This run uses the IHP SG13G2 PDK with a modified .lib file. The gates' delay, capacitance and power values were changed, so the results differ from those of the original IHP SG13G2. The other PDK files (.lef, .gds, wire RC) are unchanged.

**src/rtl/reg_dump_uart_if.sv**
```systemverilog
// Debug-dump bus: start request, core register read port and UART/status outputs.
interface reg_dump_uart_if;
  logic        start;
  logic [15:0] reg_out;
  logic [3:0]  reg_addr_d;
  logic        tx;
  logic        busy;
  logic        done;

  modport slave  (input start, reg_out, output reg_addr_d, tx, busy, done);
  modport master (output start, reg_out, input reg_addr_d, tx, busy, done);
endinterface

```
**src/rtl/reg_dump_uart.sv**
```systemverilog
// Streams a header byte and {index, hi, lo} for each core register over 8N1 UART.
module reg_dump_uart #(
  parameter int CLKS_PER_BIT = 434,
  parameter int NUM_REGS     = 16
) (
  input logic            clk,
  input logic            rst,
  reg_dump_uart_if.slave bus
);
  typedef enum logic [2:0] {IDLE, HDR, SET_ADDR, SAMPLE, SEND_IDX, SEND_HI, SEND_LO} state_t;

  localparam int            BW        = (CLKS_PER_BIT > 1) ? $clog2(CLKS_PER_BIT) : 1;
  localparam logic [BW-1:0] BAUD_LAST = BW'(CLKS_PER_BIT - 1);
  localparam logic [3:0]    LAST_IDX  = 4'(NUM_REGS - 1);

  state_t        state_q, state_d;
  logic [BW-1:0] baud_q, baud_d;
  logic [3:0]    bit_q, bit_d;
  logic [3:0]    idx_q, idx_d;
  logic [3:0]    addr_q, addr_d;
  logic [15:0]   snap_q, snap_d;
  logic          tx_q, tx_d;
  logic          done_q, done_d;
  logic [1:0]    sync_q, sync_d;
  logic [7:0]    tx_byte;
  logic [9:0]    frame;

  // Reset release is re-timed so start is only honoured two edges after rst rises.
  assign sync_d = {sync_q[0], 1'b1};

  always_comb begin
    state_d = state_q;
    baud_d  = baud_q;
    bit_d   = bit_q;
    idx_d   = idx_q;
    addr_d  = addr_q;
    snap_d  = snap_q;
    done_d  = 1'b0;
    tx_d    = 1'b1;
    tx_byte = 8'hFF;
    frame   = 10'h3FF;

    case (state_q)
      IDLE: if (bus.start && sync_q[1]) begin
        state_d = HDR;
        baud_d  = '0;
        bit_d   = '0;
        idx_d   = '0;
      end
      SET_ADDR: state_d = SAMPLE;
      SAMPLE: begin
        snap_d  = bus.reg_out;
        state_d = SEND_IDX;
      end
      default: begin
        if (baud_q == BAUD_LAST) begin
          baud_d = '0;
          if (bit_q == 4'd9) begin
            bit_d = '0;
            case (state_q)
              HDR:      begin state_d = SET_ADDR; addr_d = '0; end
              SEND_IDX: state_d = SEND_HI;
              SEND_HI:  state_d = SEND_LO;
              default: if (idx_q == LAST_IDX) begin
                state_d = IDLE;
                done_d  = 1'b1;
                addr_d  = '0;
              end else begin
                state_d = SET_ADDR;
                idx_d   = idx_q + 4'd1;
                addr_d  = idx_q + 4'd1;
              end
            endcase
          end else begin
            bit_d = bit_q + 4'd1;
          end
        end else begin
          baud_d = baud_q + 1'b1;
        end
      end
    endcase

    // tx is registered from the next-state view so each bit appears on the edge that enters it.
    case (state_d)
      HDR:      tx_byte = 8'hA5;
      SEND_IDX: tx_byte = {4'h0, idx_d};
      SEND_HI:  tx_byte = snap_d[15:8];
      SEND_LO:  tx_byte = snap_d[7:0];
      default:  tx_byte = 8'hFF;
    endcase
    frame = {1'b1, tx_byte, 1'b0};
    if (state_d inside {HDR, SEND_IDX, SEND_HI, SEND_LO}) tx_d = frame[bit_d];
  end

  always_ff @(posedge clk or negedge rst) begin
    if (!rst) begin
      state_q <= IDLE;
      baud_q  <= '0;
      bit_q   <= '0;
      idx_q   <= '0;
      addr_q  <= '0;
      snap_q  <= '0;
      tx_q    <= 1'b1;
      done_q  <= 1'b0;
      sync_q  <= '0;
    end else begin
      state_q <= state_d;
      baud_q  <= baud_d;
      bit_q   <= bit_d;
      idx_q   <= idx_d;
      addr_q  <= addr_d;
      snap_q  <= snap_d;
      tx_q    <= tx_d;
      done_q  <= done_d;
      sync_q  <= sync_d;
    end
  end

  assign bus.tx         = tx_q;
  assign bus.busy       = (state_q != IDLE);
  assign bus.done       = done_q;
  assign bus.reg_addr_d = addr_q;
endmodule

```
**src/flat_wrapper.sv**
```systemverilog
// flat-port wrapper written by rule: the top's interface ports become plain ports
module reg_dump_uart_flat 
#(
  parameter int CLKS_PER_BIT = 434,
  parameter int NUM_REGS     = 16
)
  (clk, rst, bus_start, bus_reg_out, bus_reg_addr_d, bus_tx, bus_busy, bus_done);
  reg_dump_uart_if bus_i ();
  input logic clk;
  input logic rst;
  input wire logic [$bits(bus_i.start)-1:0] bus_start;
  input wire logic [$bits(bus_i.reg_out)-1:0] bus_reg_out;
  output wire logic [$bits(bus_i.reg_addr_d)-1:0] bus_reg_addr_d;
  output wire logic [$bits(bus_i.tx)-1:0] bus_tx;
  output wire logic [$bits(bus_i.busy)-1:0] bus_busy;
  output wire logic [$bits(bus_i.done)-1:0] bus_done;
  assign bus_i.start = bus_start;
  assign bus_i.reg_out = bus_reg_out;
  assign bus_reg_addr_d = bus_i.reg_addr_d;
  assign bus_tx = bus_i.tx;
  assign bus_busy = bus_i.busy;
  assign bus_done = bus_i.done;
  reg_dump_uart #(.CLKS_PER_BIT(CLKS_PER_BIT), .NUM_REGS(NUM_REGS)) u_core (.clk(clk), .rst(rst), .bus(bus_i));
endmodule
```
**config.mk**
```make
export PLATFORM = ihp-sg13g2
export DESIGN_NAME = reg_dump_uart_flat
export DESIGN_NICKNAME = d
export VERILOG_FILES = /design/src/rtl/reg_dump_uart_if.sv /design/src/rtl/reg_dump_uart.sv /design/src/flat_wrapper.sv
export SDC_FILE = /design/constraint.sdc
export NUM_CORES = 1
export LEC_CHECK = 0
export BUFFER_PORTS_ARGS = -buffer_cell sg13g2_buf_2
export CORE_MARGIN = 20
export CORE_UTILIZATION = 40
export DETAILED_ROUTE_END_ITERATION = 6
export LIB_FILES = /design/modified/sg13g2_stdcell_typ_1p20V_25C.lib
export MAX_ROUTING_LAYER = Metal4
export PLACE_DENSITY = 0.62
export SYNTH_ARGS = -nofsm -noshare
export SYNTH_HDL_FRONTEND = slang
export SYNTH_SLANG_ARGS = --single-unit
```
**constraint.sdc**
```tcl
create_clock -name clk -period 2.5 [get_ports clk]
set_input_delay 0.25 -clock clk [delete_from_list [all_inputs] [get_ports clk]]
set_output_delay 0.25 -clock clk [all_outputs]
set_load 0.02 [all_outputs]
```
**ihp-sg13g2_excerpts/config.mk**
```make
# Some lines of ihp-sg13g2/config.mk
# The design's config.mk overrides what is set with ?=.
export DONT_USE_CELLS += \
sg13g2_lgcp_1 \
sg13g2_sighold \
sg13g2_slgcp_1 \
sg13g2_dfrbp_2
export MIN_ROUTING_LAYER    ?= Metal2
export MAX_ROUTING_LAYER    ?= Metal5
```
**ihp-sg13g2_excerpts/tech.lef**
```lef
# Some lines of ihp-sg13g2/lef/sg13g2_tech.lef
LAYER Metal2
  TYPE ROUTING ;
  DIRECTION VERTICAL ;
  PITCH 0.48 ;
  WIDTH 0.20 ;
END Metal2
LAYER Metal3
  TYPE ROUTING ;
  DIRECTION HORIZONTAL ;
  PITCH 0.42 ;
  WIDTH 0.20 ;
END Metal3
LAYER Metal4
  TYPE ROUTING ;
  DIRECTION VERTICAL ;
  PITCH 0.48 ;
  WIDTH 0.20 ;
END Metal4
LAYER Metal5
  TYPE ROUTING ;
  DIRECTION HORIZONTAL ;
  PITCH 0.42 ;
  WIDTH 0.20 ;
END Metal5
# Some lines of ihp-sg13g2/lef/sg13g2_stdcell.lef
SITE CoreSite
  CLASS CORE ;
  SIZE 0.48 BY 3.78 ;
END CoreSite
```
**ihp-sg13g2_excerpts/setRC.tcl**
```tcl
# Some lines of ihp-sg13g2/setRC.tcl
# kohm/um and pF/um, for estimates until the routed wires are extracted.
set_layer_rc -layer Metal2 -resistance 2.53519E-03 -capacitance 1.69121E-04
set_layer_rc -layer Metal3 -resistance 1.54329E-03 -capacitance 1.82832E-04
set_layer_rc -layer Metal4 -resistance 6.31424E-04 -capacitance 1.66454E-04
set_layer_rc -layer Metal5 -resistance 6.84051E-04 -capacitance 8.57431E-05
set_wire_rc -signal -resistance 2.07259E-03 -capacitance 1.73072E-04
set_wire_rc -clock -resistance 2.48603E-03 -capacitance 1.44812E-04
```
**ihp-sg13g2_excerpts/modified/cells.lib**
```liberty
/* Modified .lib (not the original IHP SG13G2 values) */
/* Excerpt of the modified library that the flow read. It holds, for a selection of cell families,
   the type with the most instances after synthesis of the first run. Some cells of the worst setup
   path after layout of the first run are included. Some of that path's arcs have their delay table,
   with only the index points near the path's slews and loads. Where several tables fit an arc's
   edges, the slowest sets its delay; tables that set no delay on this path are left out. Further
   tables are examples, with their first few index points only. Other cells, attributes and tables
   are omitted. */
/* /design/modified/sg13g2_stdcell_typ_1p20V_25C.lib (modified) */
library (sg13g2_stdcell_typ_1p20V_25C) {
  delay_model : table_lookup;
  capacitive_load_unit (1,pf);
  leakage_power_unit : "1pW";
  time_unit : "1ns";
  voltage_unit : "1V";
  nom_voltage : 1.2;
  power_lut_template (POWER_7x7ds1) {
    variable_1 : input_transition_time;
    variable_2 : total_output_net_capacitance;
  }
  lu_table_template (TIMING_DELAY_7x7ds1) {
    variable_1 : input_net_transition;
    variable_2 : total_output_net_capacitance;
  }
  power_lut_template (passive_POWER_7x1ds1) {
    variable_1 : input_transition_time;
  }
  cell (sg13g2_a21oi_1) {
    area : 9.072;
    cell_leakage_power : 65.2519;
    pin (Y) {
      direction : "output";
      function : "!((A1*A2)+B1)";
      max_capacitance : 0.3;
    }
    pin (A1) {
      direction : "input";
      capacitance : 0.00213988;
    }
    pin (A2) {
      direction : "input";
      capacitance : 0.00216514;
    }
    pin (B1) {
      direction : "input";
      capacitance : 0.00204359;
    }
  }
  cell (sg13g2_a22oi_1) {
    area : 10.8486;
    pin (Y) {
      direction : "output";
      function : "!((A1*A2)+(B1*B2))";
      max_capacitance : 0.3;
      timing () {
        related_pin : "A2";
        timing_sense : negative_unate;
        timing_type : combinational;
        when : "(A1 * B1)";
        cell_rise (TIMING_DELAY_7x7ds1) {
          index_1 ("0.0186, 0.0966");
          index_2 ("0.001, 0.0234");
          values ( \
            "0.0552523, 0.172953", \
            "0.0822935, 0.203356" \
          );
        }
      }
    }
    pin (A1) {
      direction : "input";
      capacitance : 0.00220356;
    }
    pin (A2) {
      direction : "input";
      capacitance : 0.00219794;
    }
    pin (B1) {
      direction : "input";
      capacitance : 0.00215689;
    }
    pin (B2) {
      direction : "input";
      capacitance : 0.00214093;
    }
  }
  cell (sg13g2_and2_1) {
    area : 9.072;
    cell_leakage_power : 74.3094;
    pin (X) {
      direction : "output";
      function : "(A*B)";
      max_capacitance : 0.3;
      timing () {
        related_pin : "A";
        timing_sense : positive_unate;
        timing_type : combinational;
        cell_rise (TIMING_DELAY_7x7ds1) {
          index_1 ("0.0186, 0.0966");
          index_2 ("0.001, 0.0234");
          values ( \
            "0.0497231, 0.101311", \
            "0.0738654, 0.126184" \
          );
        }
      }
    }
    pin (A) {
      direction : "input";
      capacitance : 0.00244086;
    }
    pin (B) {
      direction : "input";
      capacitance : 0.00243468;
    }
  }
  cell (sg13g2_buf_1) {
    area : 7.2576;
    cell_leakage_power : 69.4997;
    pin (X) {
      direction : "output";
      function : "A";
      max_capacitance : 0.3;
      timing () {
        related_pin : "A";
        timing_sense : positive_unate;
        timing_type : combinational;
        cell_rise (TIMING_DELAY_7x7ds1) {
          index_1 ("0.0186, 0.0966");
          index_2 ("0.001, 0.0234");
          values ( \
            "0.0437368, 0.101477", \
            "0.0730174, 0.131321" \
          );
        }
      }
    }
    pin (A) {
      direction : "input";
      capacitance : 0.00160701;
    }
  }
  cell (sg13g2_dfrbpq_1) {
    area : 48.9888;
    cell_leakage_power : 362.466;
    pin (Q) {
      direction : "output";
      function : "IQ";
      max_capacitance : 0.3;
      timing () {
        related_pin : "CLK";
        timing_sense : non_unate;
        timing_type : rising_edge;
        cell_rise (TIMING_DELAY_7x7ds1) {
          index_1 ("0.0186, 0.0966");
          index_2 ("0.001, 0.0234");
          values ( \
            "0.151623, 0.214909", \
            "0.188067, 0.251911" \
          );
        }
      }
    }
    pin (CLK) {
      direction : "input";
      capacitance : 0.00213265;
      internal_power () {
        rise_power (passive_POWER_7x1ds1) {
          index_1 ("0.0186, 0.0966");
          values ( \
            "0.00905838, 0.00874161" \
          );
        }
      }
    }
    pin (D) {
      direction : "input";
      capacitance : 0.00109311;
    }
    pin (RESET_B) {
      direction : "input";
      capacitance : 0.00391673;
    }
    ff (IQ,IQN) {
      clear : "RESET_B'";
      clocked_on : "CLK";
      next_state : "D";
    }
  }
  cell (sg13g2_inv_1) {
    area : 5.4432;
    cell_leakage_power : 34.0217;
    pin (Y) {
      direction : "output";
      function : "!(A)";
      max_capacitance : 0.3;
      timing () {
        related_pin : "A";
        timing_sense : negative_unate;
        timing_type : combinational;
        cell_rise (TIMING_DELAY_7x7ds1) {
          index_1 ("0.0186, 0.0966");
          index_2 ("0.001, 0.0234");
          values ( \
            "0.0129558, 0.053485", \
            "0.025095, 0.0802488" \
          );
        }
      }
    }
    pin (A) {
      direction : "input";
      capacitance : 0.00286745;
    }
  }
  cell (sg13g2_mux2_1) {
    area : 18.144;
    cell_leakage_power : 125.633;
    pin (X) {
      direction : "output";
      function : "(!S*A0)+(S*A1)";
      max_capacitance : 0.3;
      timing () {
        related_pin : "S";
        timing_sense : negative_unate;
        timing_type : combinational;
        when : "(A0 * !A1)";
        cell_fall (TIMING_DELAY_7x7ds1) {
          index_1 ("0.3294, 0.6408");
          index_2 ("0.001, 0.0234");
          values ( \
            "0.230495, 0.298456", \
            "0.27647, 0.344455" \
          );
        }
      }
      internal_power () {
        related_pin : "S";
        rise_power (POWER_7x7ds1) {
          index_1 ("0.0186, 0.0966");
          index_2 ("0.001, 0.0234");
          values ( \
            "0.00662604, 0.00690388", \
            "0.00655936, 0.00682311" \
          );
        }
      }
    }
    pin (A0) {
      direction : "input";
      capacitance : 0.00286397;
    }
    pin (A1) {
      direction : "input";
      capacitance : 0.00297115;
    }
    pin (S) {
      direction : "input";
      capacitance : 0.00520182;
    }
  }
  cell (sg13g2_nand2_1) {
    area : 7.2576;
    cell_leakage_power : 48.7474;
    pin (Y) {
      direction : "output";
      function : "!(A*B)";
      max_capacitance : 0.3;
      timing () {
        related_pin : "A";
        timing_sense : negative_unate;
        timing_type : combinational;
        cell_rise (TIMING_DELAY_7x7ds1) {
          index_1 ("0.0186, 0.0966");
          index_2 ("0.001, 0.0234");
          values ( \
            "0.0145395, 0.0555906", \
            "0.0279716, 0.0828883" \
          );
        }
      }
    }
    pin (A) {
      direction : "input";
      capacitance : 0.00265506;
    }
    pin (B) {
      direction : "input";
      capacitance : 0.00273987;
    }
  }
  cell (sg13g2_nor2_1) {
    area : 7.2576;
    cell_leakage_power : 47.2664;
    pin (Y) {
      direction : "output";
      function : "!(A+B)";
      max_capacitance : 0.3;
    }
    pin (A) {
      direction : "input";
      capacitance : 0.00322312;
    }
    pin (B) {
      direction : "input";
      capacitance : 0.0030942;
    }
  }
  cell (sg13g2_nor3_1) {
    area : 9.072;
    pin (Y) {
      direction : "output";
      function : "!(A+B+C)";
      max_capacitance : 0.3;
      timing () {
        related_pin : "B";
        timing_sense : negative_unate;
        timing_type : combinational;
        cell_fall (TIMING_DELAY_7x7ds1) {
          index_1 ("0.0186, 0.0966");
          index_2 ("0.001, 0.0234");
          values ( \
            "0.0246242, 0.0691296", \
            "0.0499773, 0.111074" \
          );
        }
      }
    }
    pin (A) {
      direction : "input";
      capacitance : 0.00319164;
    }
    pin (B) {
      direction : "input";
      capacitance : 0.0032036;
    }
    pin (C) {
      direction : "input";
      capacitance : 0.00307269;
    }
  }
  cell (sg13g2_o21ai_1) {
    area : 9.072;
    cell_leakage_power : 92.4472;
    pin (Y) {
      direction : "output";
      function : "!((A1+A2)*B1)";
      max_capacitance : 0.3;
      timing () {
        related_pin : "A2";
        timing_sense : negative_unate;
        timing_type : combinational;
        cell_rise (TIMING_DELAY_7x7ds1) {
          index_1 ("0.0186, 0.0966, 0.174");
          index_2 ("0.039, 0.0648");
          values ( \
            "0.349635, 0.541197", \
            "0.388493, 0.580182", \
            "0.426554, 0.618285" \
          );
        }
      }
      internal_power () {
        related_pin : "B1";
        rise_power (POWER_7x7ds1) {
          index_1 ("0.0186, 0.0966, 0.174");
          index_2 ("0.001, 0.0234, 0.039");
          values ( \
            "0.0019678, 0.00256453, 0.00255567", \
            "0.00178959, 0.00229028, 0.00233556", \
            "0.00196188, 0.0021222, 0.00228064" \
          );
        }
      }
    }
    pin (A1) {
      direction : "input";
      capacitance : 0.00236009;
    }
    pin (A2) {
      direction : "input";
      capacitance : 0.00233842;
    }
    pin (B1) {
      direction : "input";
      capacitance : 0.00224674;
    }
  }
  cell (sg13g2_or2_1) {
    area : 9.072;
    cell_leakage_power : 108.001;
    pin (X) {
      direction : "output";
      function : "(A+B)";
      max_capacitance : 0.3;
    }
    pin (A) {
      direction : "input";
      capacitance : 0.00192563;
    }
    pin (B) {
      direction : "input";
      capacitance : 0.00179175;
    }
  }
  cell (sg13g2_or3_1) {
    area : 12.7008;
    pin (X) {
      direction : "output";
      function : "(A+B+C)";
      max_capacitance : 0.3;
      timing () {
        related_pin : "B";
        timing_sense : positive_unate;
        timing_type : combinational;
        cell_rise (TIMING_DELAY_7x7ds1) {
          index_1 ("0.0186, 0.0966, 0.174");
          index_2 ("0.001, 0.0234, 0.039");
          values ( \
            "0.0743282, 0.154384, 0.206597", \
            "0.121014, 0.201817, 0.254065", \
            "0.151831, 0.23417, 0.286368" \
          );
        }
      }
    }
    pin (A) {
      direction : "input";
      capacitance : 0.0020235;
    }
    pin (B) {
      direction : "input";
      capacitance : 0.00197155;
    }
    pin (C) {
      direction : "input";
      capacitance : 0.0018744;
    }
  }
  cell (sg13g2_tiehi) {
    area : 7.2576;
    cell_leakage_power : 48.1949;
    pin (L_HI) {
      direction : "output";
      function : "1";
    }
  }
  cell (sg13g2_xor2_1) {
    area : 14.5152;
    cell_leakage_power : 164.487;
    pin (X) {
      direction : "output";
      function : "(A^B)";
      max_capacitance : 0.3;
      timing () {
        related_pin : "A";
        timing_sense : non_unate;
        timing_type : combinational;
        cell_rise (TIMING_DELAY_7x7ds1) {
          index_1 ("0.0186, 0.0966");
          index_2 ("0.001, 0.0234, 0.039");
          values ( \
            "0.0522663, 0.169694, 0.250119", \
            "0.0777322, 0.199153, 0.27984" \
          );
        }
      }
    }
    pin (A) {
      direction : "input";
      capacitance : 0.00603253;
    }
    pin (B) {
      direction : "input";
      capacitance : 0.00539239;
    }
  }
}
```
Results with the modified .lib:
# Word-level counts from Yosys, hierarchy flattened
# Cells that the tools add are included.
[op_classes]
n_mul = 0
div = 0
n_eq_ne = 13
magnitude_cmp = 1
mux = 31
reduce_logical = 10
shift = 0
bitwise_logic = 3
addsub = 3
[ops]
columns = ["op", "n"]
rows = [
  ["4-bit two-way mux", 9],
  ["8-bit case mux with 4 select lines", 1],
  ["4-bit case mux with 2 select lines", 3],
  ["9-bit two-way mux", 2],
  ["3-bit case mux with 3 select lines", 2],
  ["9-bit case mux with 2 select lines", 1],
  ["16-bit two-way mux", 1],
  ["3-bit == test, second input constant", 5],
  ["9-bit by 1-bit adder with 9-bit output, second input constant", 1],
  ["9-bit == test, second input constant", 1],
  ["3-bit two-way mux", 3],
  ["4-bit by 1-bit adder with 4-bit output, second input constant", 2],
  ["4-bit == test, second input constant", 2],
  ["1-bit two-way mux", 7],
  ["3-bit by 1-bit == test with 1-bit output, second input constant", 2],
  ["3-bit by 2-bit == test with 1-bit output, second input constant", 2],
  ["3-bit OR reduction", 2],
  ["4-bit by 5-bit < comparator with 1-bit output, second input constant", 1],
  ["1-bit binary-select mux with 4-bit select", 1],
  ["4-bit AND reduction", 1],
  ["4-bit nonzero test", 1],
  ["2-bit OR reduction", 2],
  ["3-bit logical NOT", 1],
  ["1-bit NOT", 3],
  ["5 further kinds", 5],
]
[totals]
output_inout_bits = 7
romBits = 0
latch_bits = 0
ramBits = 0
reg_bits = 44
mem_count = 0

# Depth between registers and ports, before layout
# Gate-level depths: netlist of the first run.
[logic_depth]
ltp_word = 11
depth_mapped = 11

# Least setup slack after synthesis of the first run
# Ideal clock, no wire load.
[synth_path]
path_type = "flip-flop to flip-flop"
startpoint = "reg u_core.baud_q[2]"
endpoint = "reg u_core.tx_q (netlist: u_core.bus.tx)"
n_path_buf = 1
synth_period_minus_slack_ps = 1354
setup_ps = 130
arrival_time_ps = 1224
path_slack_ps = 1146
required_time_ps = 2370
stages_incl_launch_ff = 10
path_cell_list = "dfrbpq_1 > or4_1 > nor3_2 > nand4_1 > o21ai_1 > buf_4 > mux2_1 > a22oi_1 > nor3_1 > nor4_1"
[synth_via]
elab_cells_between_ends = 16
classes_between = "eq/ne (5); mux (10); reduce/logical (1)"
[synth_lines]
columns = ["item", "line", "rtl"]
rows = [
  ["start, declared", "reg_dump_uart.sv:17", "logic [BW-1:0] baud_q, baud_d;"],
  ["start signal, assigned", "reg_dump_uart.sv:108", "baud_q <= baud_d;"],
  ["9-bit == test", "reg_dump_uart.sv:56", "if (baud_q == BAUD_LAST) begin"],
  ["4-bit two-way mux", "reg_dump_uart.sv:56", ""],
  ["4-bit case mux with 2 select lines", "reg_dump_uart.sv:43", "case (state_q)"],
  ["via u_core.bit_d[1]", "reg_dump_uart.sv:18", "logic [3:0] bit_q, bit_d;"],
  ["1-bit binary-select mux with 4-bit select", "reg_dump_uart.sv:92", "if (state_d inside {HDR, SEND_IDX, SEND_HI, SEND_LO}) tx_d = frame[bit_d];"],
  ["1-bit two-way mux (implied by the code)", "reg_dump_uart.sv:92", ""],
  ["1-bit two-way mux", "reg_dump_uart.sv:92", ""],
  ["end signal, assigned", "reg_dump_uart.sv:113", "tx_q <= tx_d;"],
  ["end, declared", "reg_dump_uart.sv:22", "logic tx_q, tx_d;"],
]
# The timed path passes the listed nets, and every way through them passes these cells. The select of a mux whose other input is x is not followed.
# A chain may end at the register's enable or synchronous reset.

# Worst setup path after layout of the first run
[layout_path]
startpoint = "reg u_core.state_q[0]"
endpoint = "reg u_core.tx_q (netlist: u_core.bus.tx)"
[layout_via]
elab_chain_len = 10
elab_cells_between_ends = 28
classes_between = "eq/ne (9); mux (15); reduce/logical (4)"
[layout_rtl]
columns = ["item", "line", "rtl"]
rows = [
  ["start, declared", "reg_dump_uart.sv:16", "state_t state_q, state_d;"],
  ["start signal, assigned", "reg_dump_uart.sv:107", "state_q <= state_d;"],
  ["3-bit == test / 3-bit by 1-bit == test with 1-bit output (equally long branches)", "reg_dump_uart.sv:60", "case (state_q)"],
  ["3-bit case mux with 3 select lines / 3-bit OR reduction (equally long branches)", "-", ""],
  ["3-bit two-way mux / 4-bit two-way mux (equally long branches)", "reg_dump_uart.sv:58, reg_dump_uart.sv:60", ""],
  ["3-bit two-way mux / 4-bit two-way mux (equally long branches)", "reg_dump_uart.sv:56, reg_dump_uart.sv:58", ""],
  ["3-bit case mux with 3 select lines / 4-bit two-way mux (equally long branches)", "reg_dump_uart.sv:43, reg_dump_uart.sv:56", ""],
  ["3-bit == test (tied with other cells)", "reg_dump_uart.sv:84, reg_dump_uart.sv:92", ""],
  ["8-bit case mux with 4 select lines", "reg_dump_uart.sv:84", "case (state_d)"],
  ["1-bit binary-select mux with 4-bit select", "reg_dump_uart.sv:92", ""],
  ["1-bit two-way mux (implied by the code)", "reg_dump_uart.sv:92", ""],
  ["1-bit two-way mux (*)", "reg_dump_uart.sv:92", ""],
]
# Mark *: on every way between the ends. The rest lies on a longest branch, timed or not. The select of a mux whose other input is x is not followed.

# Use of the excerpt's cells after synthesis of the first run
[synth_cell_usage]
columns = ["lib_cell", "n", "area_um2"]
rows = [
  ["dfrbpq_1", 44, 2155.5],
  ["o21ai_1", 25, 226.8],
  ["nand2_1", 25, 181.4],
  ["nor2_1", 21, 152.4],
  ["mux2_1", 20, 362.9],
  ["a21oi_1", 17, 154.2],
  ["inv_1", 15, 81.6],
  ["nor3_1", 7, 63.5],
  ["buf_1", 7, 50.8],
  ["xor2_1", 6, 87.1],
  ["and2_1", 6, 54.4],
  ["or2_1", 3, 27.2],
  ["a22oi_1", 2, 21.7],
  ["or3_1", 1, 12.7],
  ["tiehi", 1, 7.3],
  ["other types (16)", 75, 896.3],
  ["all cells", 275, 4535.9],
]

# Worst setup path after layout of the first run, arc by arc
# Loads are pin plus wire capacitance. Wire resistance can move a delay away from a plain table lookup.
[layout_launch]
path_type = "flip-flop to flip-flop"
launch_clk_at_ns = 0.1872
[layout_arcs]
columns = ["lib_cell", "arc", "edges", "wire_delay_in_ns", "input_slew_ns", "load_pF", "cell_delay_ns"]
rows = [
  ["dfrbpq_1", "CLK->Q", "rise->rise", 0.0000, 0.0415, 0.0170, 0.2075],
  ["buf_1", "A->X", "rise->rise", 0.0000, 0.0745, 0.0205, 0.1152],
  ["or3_1", "B->X", "rise->rise", 0.0001, 0.0804, 0.0138, 0.1573],
  ["nor2_1", "B->Y", "rise->fall", 0.0001, 0.0796, 0.0296, 0.1117],
  ["a21o_1", "B1->X", "fall->fall", 0.0002, 0.0943, 0.0034, 0.1157],
  ["o21ai_1", "A2->Y", "fall->rise", 0.0000, 0.0262, 0.0408, 0.3662],
  ["mux2_1", "S->X", "rise->fall", 0.0010, 0.4546, 0.0034, 0.2562],
  ["a22oi_1", "A2->Y", "fall->rise", 0.0000, 0.0395, 0.0041, 0.0789],
  ["nor3_1", "B->Y", "rise->fall", 0.0000, 0.0681, 0.0042, 0.0486],
  ["nor4_1", "A->Y", "fall->rise", 0.0000, 0.0364, 0.0022, 0.1229],
]
[layout_capture]
arrival_time_ns = 1.7691
required_time_ns = 2.5511
path_slack_ns = 0.7821

Results with the modified .lib:
==> flow_metrics.env, run 1 <==
export IMPL_path_cells="buf_1 > or3_1 > nor2_1 > a21o_1 > o21ai_1 > mux2_1 > a22oi_1 > nor3_1 > nor4_1"
export IMPL_setup_worst_path_start="u_core.state_q[0]"
export IMPL_ys_seq_elements=44
export IMPL_tightest_slew_ns=0.455
export IMPL_pwr_share_comb=0.121
export IMPL_dpl_instance_area_mm2=0.00477
export IMPL_syn_to_final_growth_pct=8.76
export IMPL_root_buffer="buf_4"
export IMPL_period_minus_slack_ns=1.72
export IMPL_io_pins=26
export IMPL_final_design_area_no_fill_mm2=0.00493
export IMPL_final_antenna_net_count=0
export IMPL_ys_flop_type="dfrbpq_1"
export IMPL_cts_setup_buffers=0
export IMPL_gr_total_overflow=0
export IMPL_slew_violations=0
export IMPL_num_tap_cells=0
export IMPL_ir_drop_v=0.00286
export IMPL_finalSetupViolations=0
export IMPL_r2r_start="u_core.state_q[0]"
export IMPL_synth_top_cell_area_share=0.475
export IMPL_dp_slack_ns=0.786
export IMPL_drtPass1Iterations=5
export IMPL_synth_area_leaders="dfrbpq_1 (48%), mux2_1 (8.0%), o21ai_1 (5.0%), nand2_1 (4.0%), a21oi_1 (3.4%)"
export IMPL_coreArea_mm2=0.0108
export IMPL_drc=0
export IMPL_crit_path_end_kind="register"
export IMPL_finClkSkew_ns=0.00970
export IMPL_rsz0062_at_grt="false"
export IMPL_ys_warnings_count=1
export IMPL_routabilityCongestion=0.608
export IMPL_final_setup_tns_ns=0
export IMPL_power_density_mw_per_mm2=268
export IMPL_grt_max_degree=9
export IMPL_clk_latency_ns=0.19
export IMPL_syn_num_nets=294
export IMPL_cp_slowest_stage_delay_ns=0.37
export IMPL_fp_dieH_um=146
export IMPL_vias_per_cell=6.66
export IMPL_clock_path_buffers=2
export IMPL_grt_pass1_wl_um=13300
export IMPL_crit_path_start_kind="register"
export IMPL_critPathTopFamily="compound AO/OA/AOI/OAI gates"
export IMPL_synth_distinct_cells=31
export IMPL_status="finished clean"
export IMPL_seq_power_share=0.681
export IMPL_ys_seq_area_frac=0.475
export IMPL_post_cts_resized=0
export IMPL_synth_common_cells="dfrbpq_1 (44), nand2_1 (25), o21ai_1 (25), nor2_1 (21), mux2_1 (20)"
export IMPL_fillers=656
export IMPL_cts_tree="done"
export IMPL_cts_sinks=44
export IMPL_hold_viol=0
export IMPL_ctsHoldBuffers=0
export IMPL_critical_path_class="reg2reg"
export IMPL_worstPathRequired_ns=2.55
export IMPL_period_share=0.687
export IMPL_totalWireLength_um=8450
export IMPL_drv_fanout=0
export IMPL_hold_path_class="reg2reg"
export IMPL_rows=27
export IMPL_cp_slowest_cell="o21ai_1"
export IMPL_min_from="u_core.sync_q[0]"
export IMPL_critical_path_buf_inv_count=1
export IMPL_yosysTopAreaCell="dfrbpq_1"
export IMPL_final_util=0.456
export IMPL_clk_pin_slew_ns=0.04
export IMPL_sw_frac_of_total=0.204
export IMPL_ctsHtreeMaxLevel=3
export IMPL_antenna_found_initial=0
export IMPL_internal_power_uw=1050
export IMPL_maxSlewHeadroom=0.819
export IMPL_grt_pass1_vias=2182
export IMPL_fmax_mhz=582
export IMPL_portBuffers=25
export IMPL_cap_violations=0
export IMPL_total_leakage_power_uw=0.313
export IMPL_critical_path_arrival_ns=1.77
export IMPL_postSynthAreaPerCell_um2=16.5
export IMPL_netlist_instances=275
export IMPL_critPathMaxFanout=7
export IMPL_nNetsFinal=333
export IMPL_via_count=2106
export IMPL_die_area_mm2=0.0215
export IMPL_power_switching_uw=270
export IMPL_numCtsBuffers=9
export IMPL_fin_ws_ns=0.782
export IMPL_detail_route_wl_per_cell_um=26.7
export IMPL_synth_most_common_cell="dfrbpq_1"
export IMPL_antenna_cells=0
export IMPL_clkPwrFrac=0.199
export IMPL_start_util=0.419
export IMPL_drtIter0Drc=122
export IMPL_hpwl_um=6640
export IMPL_grt_usage=0.0771
export IMPL_synth_area_mm2=0.00454
export IMPL_drive_above_1_share=0.136
export IMPL_die_x_um=146
==> per-stage QoR <==
stage | total power (uW) | hold WS [ns] | instances
final | 1320 | 0.194 | 316
after detailed placement | 1070 | 0.184 | 303
after global routing | 1390 | 0.201 | 316
after CTS | 1340 | 0.198 | 316
after global placement | 1060 | 0.178 | 303
after floorplan | 1010 | 0.177 | 275
==> power groups by stage <==
stage          Sequential (uW)  Clock [uW]  Combinational, uW
2_1_floorplan              892           0                115
3_3_place_gp               906           0                159
3_5_place_dp               907           0                158
4_1_cts                    900         276                160
5_1_grt                    908         303                179
6_report                   901         263                160
==> registers in the layout (all words and copies together) (netlist names) <==
signal and cells:
u_core.bus.tx 1, u_core.idx_q 4, u_core.sync_q 2, u_core.bus.done 1, u_core.state_q 3, u_core.snap_q 16, u_core.bit_q 4, u_core.bus.reg_addr_d 4
u_core.baud_q 9
==> logic make-up (layout without fill, tap and decap cells) <==
group / after synthesis / in the layout / synth area share
and+or+nand+nor: 113 / 113 / 0.230
AOI/OAI and AO/OA: 59 / 59 / 0.133
DFF: 44 / 44 / 0.475
buffers and inverters: 26 / 67 / 0.0396
muxes: 22 / 22 / 0.0888
xor gates and xnor gates: 10 / 10 / 0.0320
other: 1 / 1 / 0.00160
==> per-layer routing <==
layer,vias to the layer above,wire length [um],GRT usage
Metal5,-,0,-
Metal4,0,304,0
Metal3,45,3890,0.0897
Metal2,968,4260,0.138
Metal1,1093,-,-
==> final timing paths <==
kind | to | slack (ns) | depth (start not counted)
setup / recovery | u_core.bus.tx | 0.78 | 9
max in group asynchronous | u_core.baud_q[3] | 1.83 | 3
min in group asynchronous | u_core.snap_q[2] | 0.26 | 1
hold / removal | u_core.sync_q[1] | 0.19 | 0
hold reg to reg | u_core.sync_q[1] | 0.19 | 0
setup reg to reg | u_core.bus.tx | 0.78 | 9
==> layout by cell type (no fill, tap or decap), types with 9 or more instances in the layout <==
| cell | count |
|---|---|
| buf_2 | 29 |
| nand3_1 | 10 |
| o21ai_1 | 25 |
| a21o_1 | 9 |
| nand2_1 | 25 |
| nand4_1 | 9 |
| a21oi_1 | 17 |
| nor2_1 | 21 |
| inv_1 | 15 |
| buf_4 | 9 |
| dfrbpq_1 | 44 |
| buf_1 | 14 |
| mux2_1 | 20 |
==> layout make-up <==
| type | count | area, um2 | share of cell area |
|---|---|---|---|
| timing repair buffer | 39 | 328 | 0.0666 |
| tie | 1 | 7.26 | 0.00147 |
| sequential | 44 | 2160 | 0.437 |
| inverter | 15 | 81.6 | 0.0166 |
| clock buffer | 13 | 167 | 0.0338 |
| multi-input combinational | 204 | 2190 | 0.445 |
Note: power is estimated with default switching activity, not from simulation.
==> inputs of run 2 (changes only) <==
==> constraint.sdc (replaced) <==
create_clock -name clk -period 1.63 [get_ports clk]
set_input_delay 0.163 -clock clk [delete_from_list [all_inputs] [get_ports clk]]
set_output_delay 0.163 -clock clk [all_outputs]
set_load 0.02 [all_outputs]
Results with the modified .lib:
==> run 2 against run 1 <==
Utilization increased by 1.2 points. Largest cell class unchanged. Critical path depth unchanged. Global-route usage increased by 0.23 points. Count of clock-buffer cells in the layout unchanged. Sequential power increased by 54%. First-iteration DRC count increased by 23%. Clock power increased by 52%. Die area unchanged. Register-to-register slack got worse by 0.69 ns. Flip-flop and latch count unchanged. Clock skew decreased by 0.0029 ns. Sequential share of layout area decreased by 1.1 points.
==> flow_metrics.env, run 2 (synthesis gave the netlist of run 1 again) <==
export IMPL_reg2reg_to="u_core.bus.tx"
export IMPL_totalWireLength_um=8520
export IMPL_antenna_cells=0
export IMPL_cts_tree="done"
export IMPL_vias_per_cell=6.53
export IMPL_finalSetupViolations=0
export IMPL_routedLengthmetal2_um=4560
export IMPL_fin_ws_ns=0.0894
export IMPL_via_count=2156
export IMPL_setup_worst_path_start="u_core.baud_q[1]"
export IMPL_top_register="u_core.snap_q"
export IMPL_crit_end="u_core.bus.tx"
export IMPL_pwr_share_comb=0.123
export IMPL_ctsHtreeMaxLevel=3
export IMPL_drive_above_1_share=0.142
export IMPL_finClkSkew_ns=0.00675
export IMPL_grt_max_degree=9
export IMPL_dp_slack_ns=0.0589
export IMPL_fmax_mhz=649
export IMPL_final_antenna_net_count=0
export IMPL_grt_usage=0.0794
export IMPL_critical_path_arrival_ns=1.59
export IMPL_crit_path_start_kind="register"
export IMPL_coreArea_mm2=0.0108
export IMPL_layout_cells_most_common="dfrbpq_1"
export IMPL_ctsHoldBuffers=0
export IMPL_final_cell_mix="dfrbpq_1 (44), buf_2 (30), buf_1 (27)"
export IMPL_portBuffers=25
export IMPL_cap_violations=0
export IMPL_crit_path_end_kind="register"
export IMPL_drtPass1Iterations=4
export IMPL_nNetsFinal=347
export IMPL_hpwl_um=6800
export IMPL_clkPwrFrac=0.196
export IMPL_start_util=0.419
export IMPL_tightest_slew_ns=0.255
export IMPL_critPathMaxFanout=5
export IMPL_syn_to_final_growth_pct=11.6
export IMPL_cp_slowest_stage_delay_ns=0.32
export IMPL_ir_drop_v=0.00863
export IMPL_critical_path_buf_inv_count=1
export IMPL_path_depth=9
export IMPL_clk_latency_ns=0.19
export IMPL_grt_pass1_vias=2244
export IMPL_period_minus_slack_ns=1.54
export IMPL_internal_power_uw=1620
export IMPL_sw_frac_of_total=0.203
export IMPL_drv_fanout=0
export IMPL_clock_path_buffers=2
export IMPL_critical_path_class="reg2reg"
export IMPL_layout_cells_non_filler=330
export IMPL_cp_slowest_cell="or4_1"
export IMPL_clk_pin_slew_ns=0.03
export IMPL_rsz0062_at_grt="false"
export IMPL_die_area_mm2=0.0215
export IMPL_seq_power_share=0.681
export IMPL_drtIter0Drc=150
export IMPL_period_share=0.945
export IMPL_worstHoldPathCells=2
export IMPL_root_buffer="buf_4"
export IMPL_gr_total_overflow=0
export IMPL_cpMostUsedCell="a21o_1"
export IMPL_antenna_found_initial=0
export IMPL_r2r_start="u_core.baud_q[1]"
export IMPL_largest_reg_flops=16
export IMPL_power_density_mw_per_mm2=402
export IMPL_hold_path_class="in2reg"
export IMPL_cts_sinks=44
export IMPL_r2r_slack_ns=0.09
export IMPL_grt_pass1_wl_um=13800
export IMPL_drc=0
export IMPL_wl_metal4_um=250
export IMPL_numCtsBuffers=9
export IMPL_reg_top3="u_core.snap_q x16, u_core.baud_q x9"
export IMPL_total_leakage_power_uw=0.305
export IMPL_wl_metal3_um=3710
export IMPL_rows=27
export IMPL_path_cells="or4_1 > nor3_2 > buf_1 > a21o_1 > nand3_1 > nor4_1 > a21o_1 > o21ai_1 > nor4_2"
export IMPL_post_place_cells=314
export IMPL_detail_route_wl_per_cell_um=25.8
export IMPL_final_setup_tns_ns=0
export IMPL_routabilityCongestion=0.610
export IMPL_p_total_uw=2040
export IMPL_slew_violations=0
export IMPL_worstPathRequired_ns=1.68
export IMPL_power_switching_uw=414
export IMPL_status="finished clean"
export IMPL_worstRegToRegCells=9
export IMPL_die_x_um=146
export IMPL_io_pins=26
export IMPL_num_tap_cells=0
export IMPL_maxSlewHeadroom=0.898
export IMPL_critPathTopFamily="simple AND/OR/NAND/NOR gates"
export IMPL_hold_viol=0
export IMPL_fp_dieH_um=146
==> run 2: changes by cell type in the layout (fill, tap and decap cells not counted), sizes merged <==
cell	delta
buf	+14
==> run 2: cell type report <==
type | instances | area (um2)
Tie cell | 1 | 7.26
Clock buffer | 13 | 167
Multi-Input combinational cell | 204 | 2220
Inverter | 15 | 81.6
Fill cell | 650 | 5760
Sequential cell | 44 | 2160
Timing Repair Buffer | 53 | 432
==> run 2: worst reg2reg max path, delay by kind of cell, from the launching register on <==
kind                   cells  stage delay, ns
and+or+nand+nor            5            0.79
AOI/OAI and AO/OA          3            0.29
DFF                        1            0.21
buffers and inverters      1            0.12
==> run 2: power by group through the flow <==
stage | logic (uW) | clock network [uW] | registers [uW]
6_report | 251 | 400 | 1390
3_3_place_gp | 234 | 0 | 1390
5_1_grt | 287 | 457 | 1400
2_1_floorplan | 177 | 0 | 1370
4_1_cts | 243 | 415 | 1380
3_5_place_dp | 240 | 0 | 1390
==> run 2: metal layers <==
metal   part of all wire  vias up  global-route usage
Metal1                 -     1117                   -
Metal2              0.54      985               0.142
Metal3              0.44       54              0.0917
Metal4             0.029        0            0.000647
Metal5                 0        -                   -
==> run 2: metrics by stage <==
step / util / hold WS (ns) / cell area (um2)
finish: 0.468 / 0.163 / 5060
floorplan: - / 0.177 / 4540
global route: 0.468 / 0.136 / 5060
global placement: 0.448 / 0.180 / 4850
CTS: 0.463 / 0.150 / 5010
detailed placement: 0.448 / 0.181 / 4850
==> run 2: worst min-delay path by stage <==
stage	from	endpoint	slack [ns]
after floorplan	u_core.sync_q[0]	u_core.sync_q[1]	0.18
after global placement	u_core.sync_q[0]	u_core.sync_q[1]	0.18
after detailed placement	u_core.sync_q[0]	u_core.sync_q[1]	0.18
after CTS	bus_reg_out[11]	u_core.snap_q[11]	0.15
after global routing	bus_reg_out[7]	u_core.snap_q[7]	0.14
final	bus_reg_out[11]	u_core.snap_q[11]	0.16
==> run 2: what timing repair did <==
action / 4_1_cts / 5_1_grt
hold endpoints to repair: 0 / 0
setup buffers: 0 / 3
resized for setup: 0 / 3
endpoints found under the setup margin: 0 / 1
==> inputs of run 3 (changes only) <==
--- a/config.mk
+++ b/config.mk
@@ -6,12 +6,11 @@
 export NUM_CORES = 1
 export LEC_CHECK = 0
 export BUFFER_PORTS_ARGS = -buffer_cell sg13g2_buf_2
-export CORE_MARGIN = 20
-export CORE_UTILIZATION = 40
+export CORE_UTILIZATION = 27
 export DETAILED_ROUTE_END_ITERATION = 6
 export LIB_FILES = /design/modified/sg13g2_stdcell_typ_1p20V_25C.lib
 export MAX_ROUTING_LAYER = Metal4
-export PLACE_DENSITY = 0.62
+export PLACE_DENSITY = 0.46
 export SYNTH_ARGS = -nofsm -noshare
 export SYNTH_HDL_FRONTEND = slang
 export SYNTH_SLANG_ARGS = --single-unit
Results with the modified .lib:
==> run 3 against run 2 <==
Flip-flop and latch count is the same. Final cell count shrank 0.61%. Power shrank 0.26%. Worst hold slack lost 0.00088 ns. Count of clock-buffer cells in the layout is the same. Combinational power shrank 4%. Register-to-register slack gained 0.03 ns. Via count grew 0.97%.
==> flow_metrics.env, run 3 (synthesis gave the netlist of run 1 again) <==
export IMPL_hpwl_um=7130
export IMPL_reg_top3="u_core.snap_q x16, u_core.baud_q x9"
export IMPL_grt_pass1_vias=2235
export IMPL_total_leakage_power_uw=0.575
export IMPL_maxSlewHeadroom=0.861
export IMPL_tightest_slew_ns=0.350
export IMPL_gr_total_overflow=0
export IMPL_syn_to_final_growth_pct=11.1
export IMPL_clk_latency_ns=0.19
export IMPL_min_from="bus_reg_out[0]"
export IMPL_largest_reg_flops=16
export IMPL_portBuffers=25
export IMPL_detail_route_wl_per_cell_um=27.1
export IMPL_totalWireLength_um=8880
export IMPL_drv_fanout=0
export IMPL_nNetsFinal=345
export IMPL_rows=33
export IMPL_drive_above_1_share=0.140
export IMPL_rsz0062_at_grt="false"
export IMPL_io_pins=26
export IMPL_root_buffer="buf_4"
export IMPL_worstPathRequired_ns=1.69
export IMPL_finClkSkew_ns=0.00628
export IMPL_cts_tree="done"
export IMPL_multi_input_area_mm2=0.00221
export IMPL_hold_path_end="u_core.snap_q[0]"
export IMPL_reg2reg_to="u_core.bus.tx"
export IMPL_slew_violations=0
export IMPL_top_register="u_core.snap_q"
export IMPL_seq_area_mm2=0.00216
export IMPL_drtIter0Drc=142
export IMPL_period_share=0.929
export IMPL_hold_viol=0
export IMPL_drc=0
export IMPL_grt_pass1_wl_um=14000
export IMPL_power_density_mw_per_mm2=403
export IMPL_fmax_mhz=660
export IMPL_period_minus_slack_ns=1.51
export IMPL_die_area_mm2=0.0271
export IMPL_routabilityCongestion=0.582
export IMPL_r2r_start="u_core.baud_q[2]"
export IMPL_clock_path_buffers=2
export IMPL_hold_path_class="in2reg"
export IMPL_fp_dieH_um=165
export IMPL_final_util=0.313
export IMPL_coreArea_mm2=0.0161
export IMPL_die_x_um=165
export IMPL_grt_max_degree=9
export IMPL_crit_path_start_kind="register"
export IMPL_status="finished clean"
export IMPL_r2r_slack_ns=0.12
export IMPL_ir_drop_v=0.00273
export IMPL_final_antenna_net_count=0
export IMPL_start_util=0.282
export IMPL_vias_per_cell=6.64
export IMPL_final_cell_mix="dfrbpq_1 (44), buf_2 (29), buf_1 (26)"
export IMPL_crit_path_end_kind="register"
export IMPL_cap_violations=0
export IMPL_layout_cells_most_common="dfrbpq_1"
export IMPL_worstHoldPathCells=2
export IMPL_drtPass1Iterations=4
export IMPL_antenna_cells=0
export IMPL_worstRegToRegCells=9
export IMPL_finalSetupViolations=0
export IMPL_critPathMaxFanout=4
export IMPL_cts_sinks=44
export IMPL_ctsHtreeMaxLevel=3
export IMPL_via_count=2177
export IMPL_num_tap_cells=0
export IMPL_grt_usage=0.0654
export IMPL_clk_pin_slew_ns=0.04
export IMPL_critical_path_class="reg2reg"
export IMPL_critical_path_arrival_ns=1.57
export IMPL_fin_ws_ns=0.115
export IMPL_numCtsBuffers=9
export IMPL_antenna_found_initial=0
export IMPL_dp_slack_ns=0.100
export IMPL_final_setup_tns_ns=0
export IMPL_fillers=1092
==> run 3: cell types whose count changed in the layout (fill, tap and decap cells not counted) <==
cell    before  now
mux2_2       2    3
nor4_1       5    6
nor4_2       2    1
buf_1       27   26
buf_2       30   29
mux2_1      20   19
==> run 3: what timing repair did <==
item,in CTS,in global routing
endpoints found under the setup margin,0,1
setup buffers,0,1
resized for setup,0,3
hold buffers,0,0
==> run 3: cell type report <==
cell class                 instances  area share
multi-input combinational        204       0.439
sequential                        44       0.428
timing repair buffer              51      0.0825
clock buffer                      13      0.0331
inverter                          15      0.0162
tie                                1     0.00144
==> run 3: routing by layer <==
layer	GRT usage	wire length [um]	vias up
Metal1	-	-	1112
Metal2	0.116	4380	1006
Metal3	0.0771	4120	59
Metal4	0	381	0
Metal5	-	0	-
==> run 3: where the power goes <==
group	switching [uW]	internal (uW)	total (uW)
registers	71.4	1310	1380
clock network	209	202	412
logic	131	111	242
total	412	1620	2030
==> run 3: metrics by stage <==
| step | instances | hold WS, ns | total power [uW] | instance area, um2 |
|---|---|---|---|---|
| 3_5_place_dp | 314 | 0.186 | 1630 | 4850 |
| 5_1_grt | 328 | 0.135 | 2140 | 5040 |
| 4_1_cts | 327 | 0.148 | 2050 | 5010 |
| 6_report | 328 | 0.162 | 2030 | 5040 |
| 3_3_place_gp | 314 | 0.185 | 1630 | 4850 |
| 2_1_floorplan | 275 | 0.177 | 1540 | 4540 |
==> run 3: critical path, stage by stage, from the launching register on <==
cell,delay (ns)
dfrbpq_1,0.20
or4_1,0.28
buf_1,0.09
nor3_2,0.12
nand3b_1,0.09
a221oi_1,0.15
o21ai_1,0.10
o21ai_1,0.12
a221oi_1,0.12
nor4_2,0.13
==> run 3: worst max-delay path by stage <==
stage                     depth (start not counted)  slack, ns               from       endpoint
after CTS                                         9       0.06   u_core.baud_q[2]  u_core.bus.tx
after global placement                            9       0.07   u_core.baud_q[2]  u_core.bus.tx
after global routing                              7       0.02  u_core.state_q[0]  u_core.bus.tx
after floorplan                                   9       0.28   u_core.baud_q[2]  u_core.bus.tx
final                                             9       0.12   u_core.baud_q[2]  u_core.bus.tx
after detailed placement                          9       0.10   u_core.baud_q[3]  u_core.bus.tx
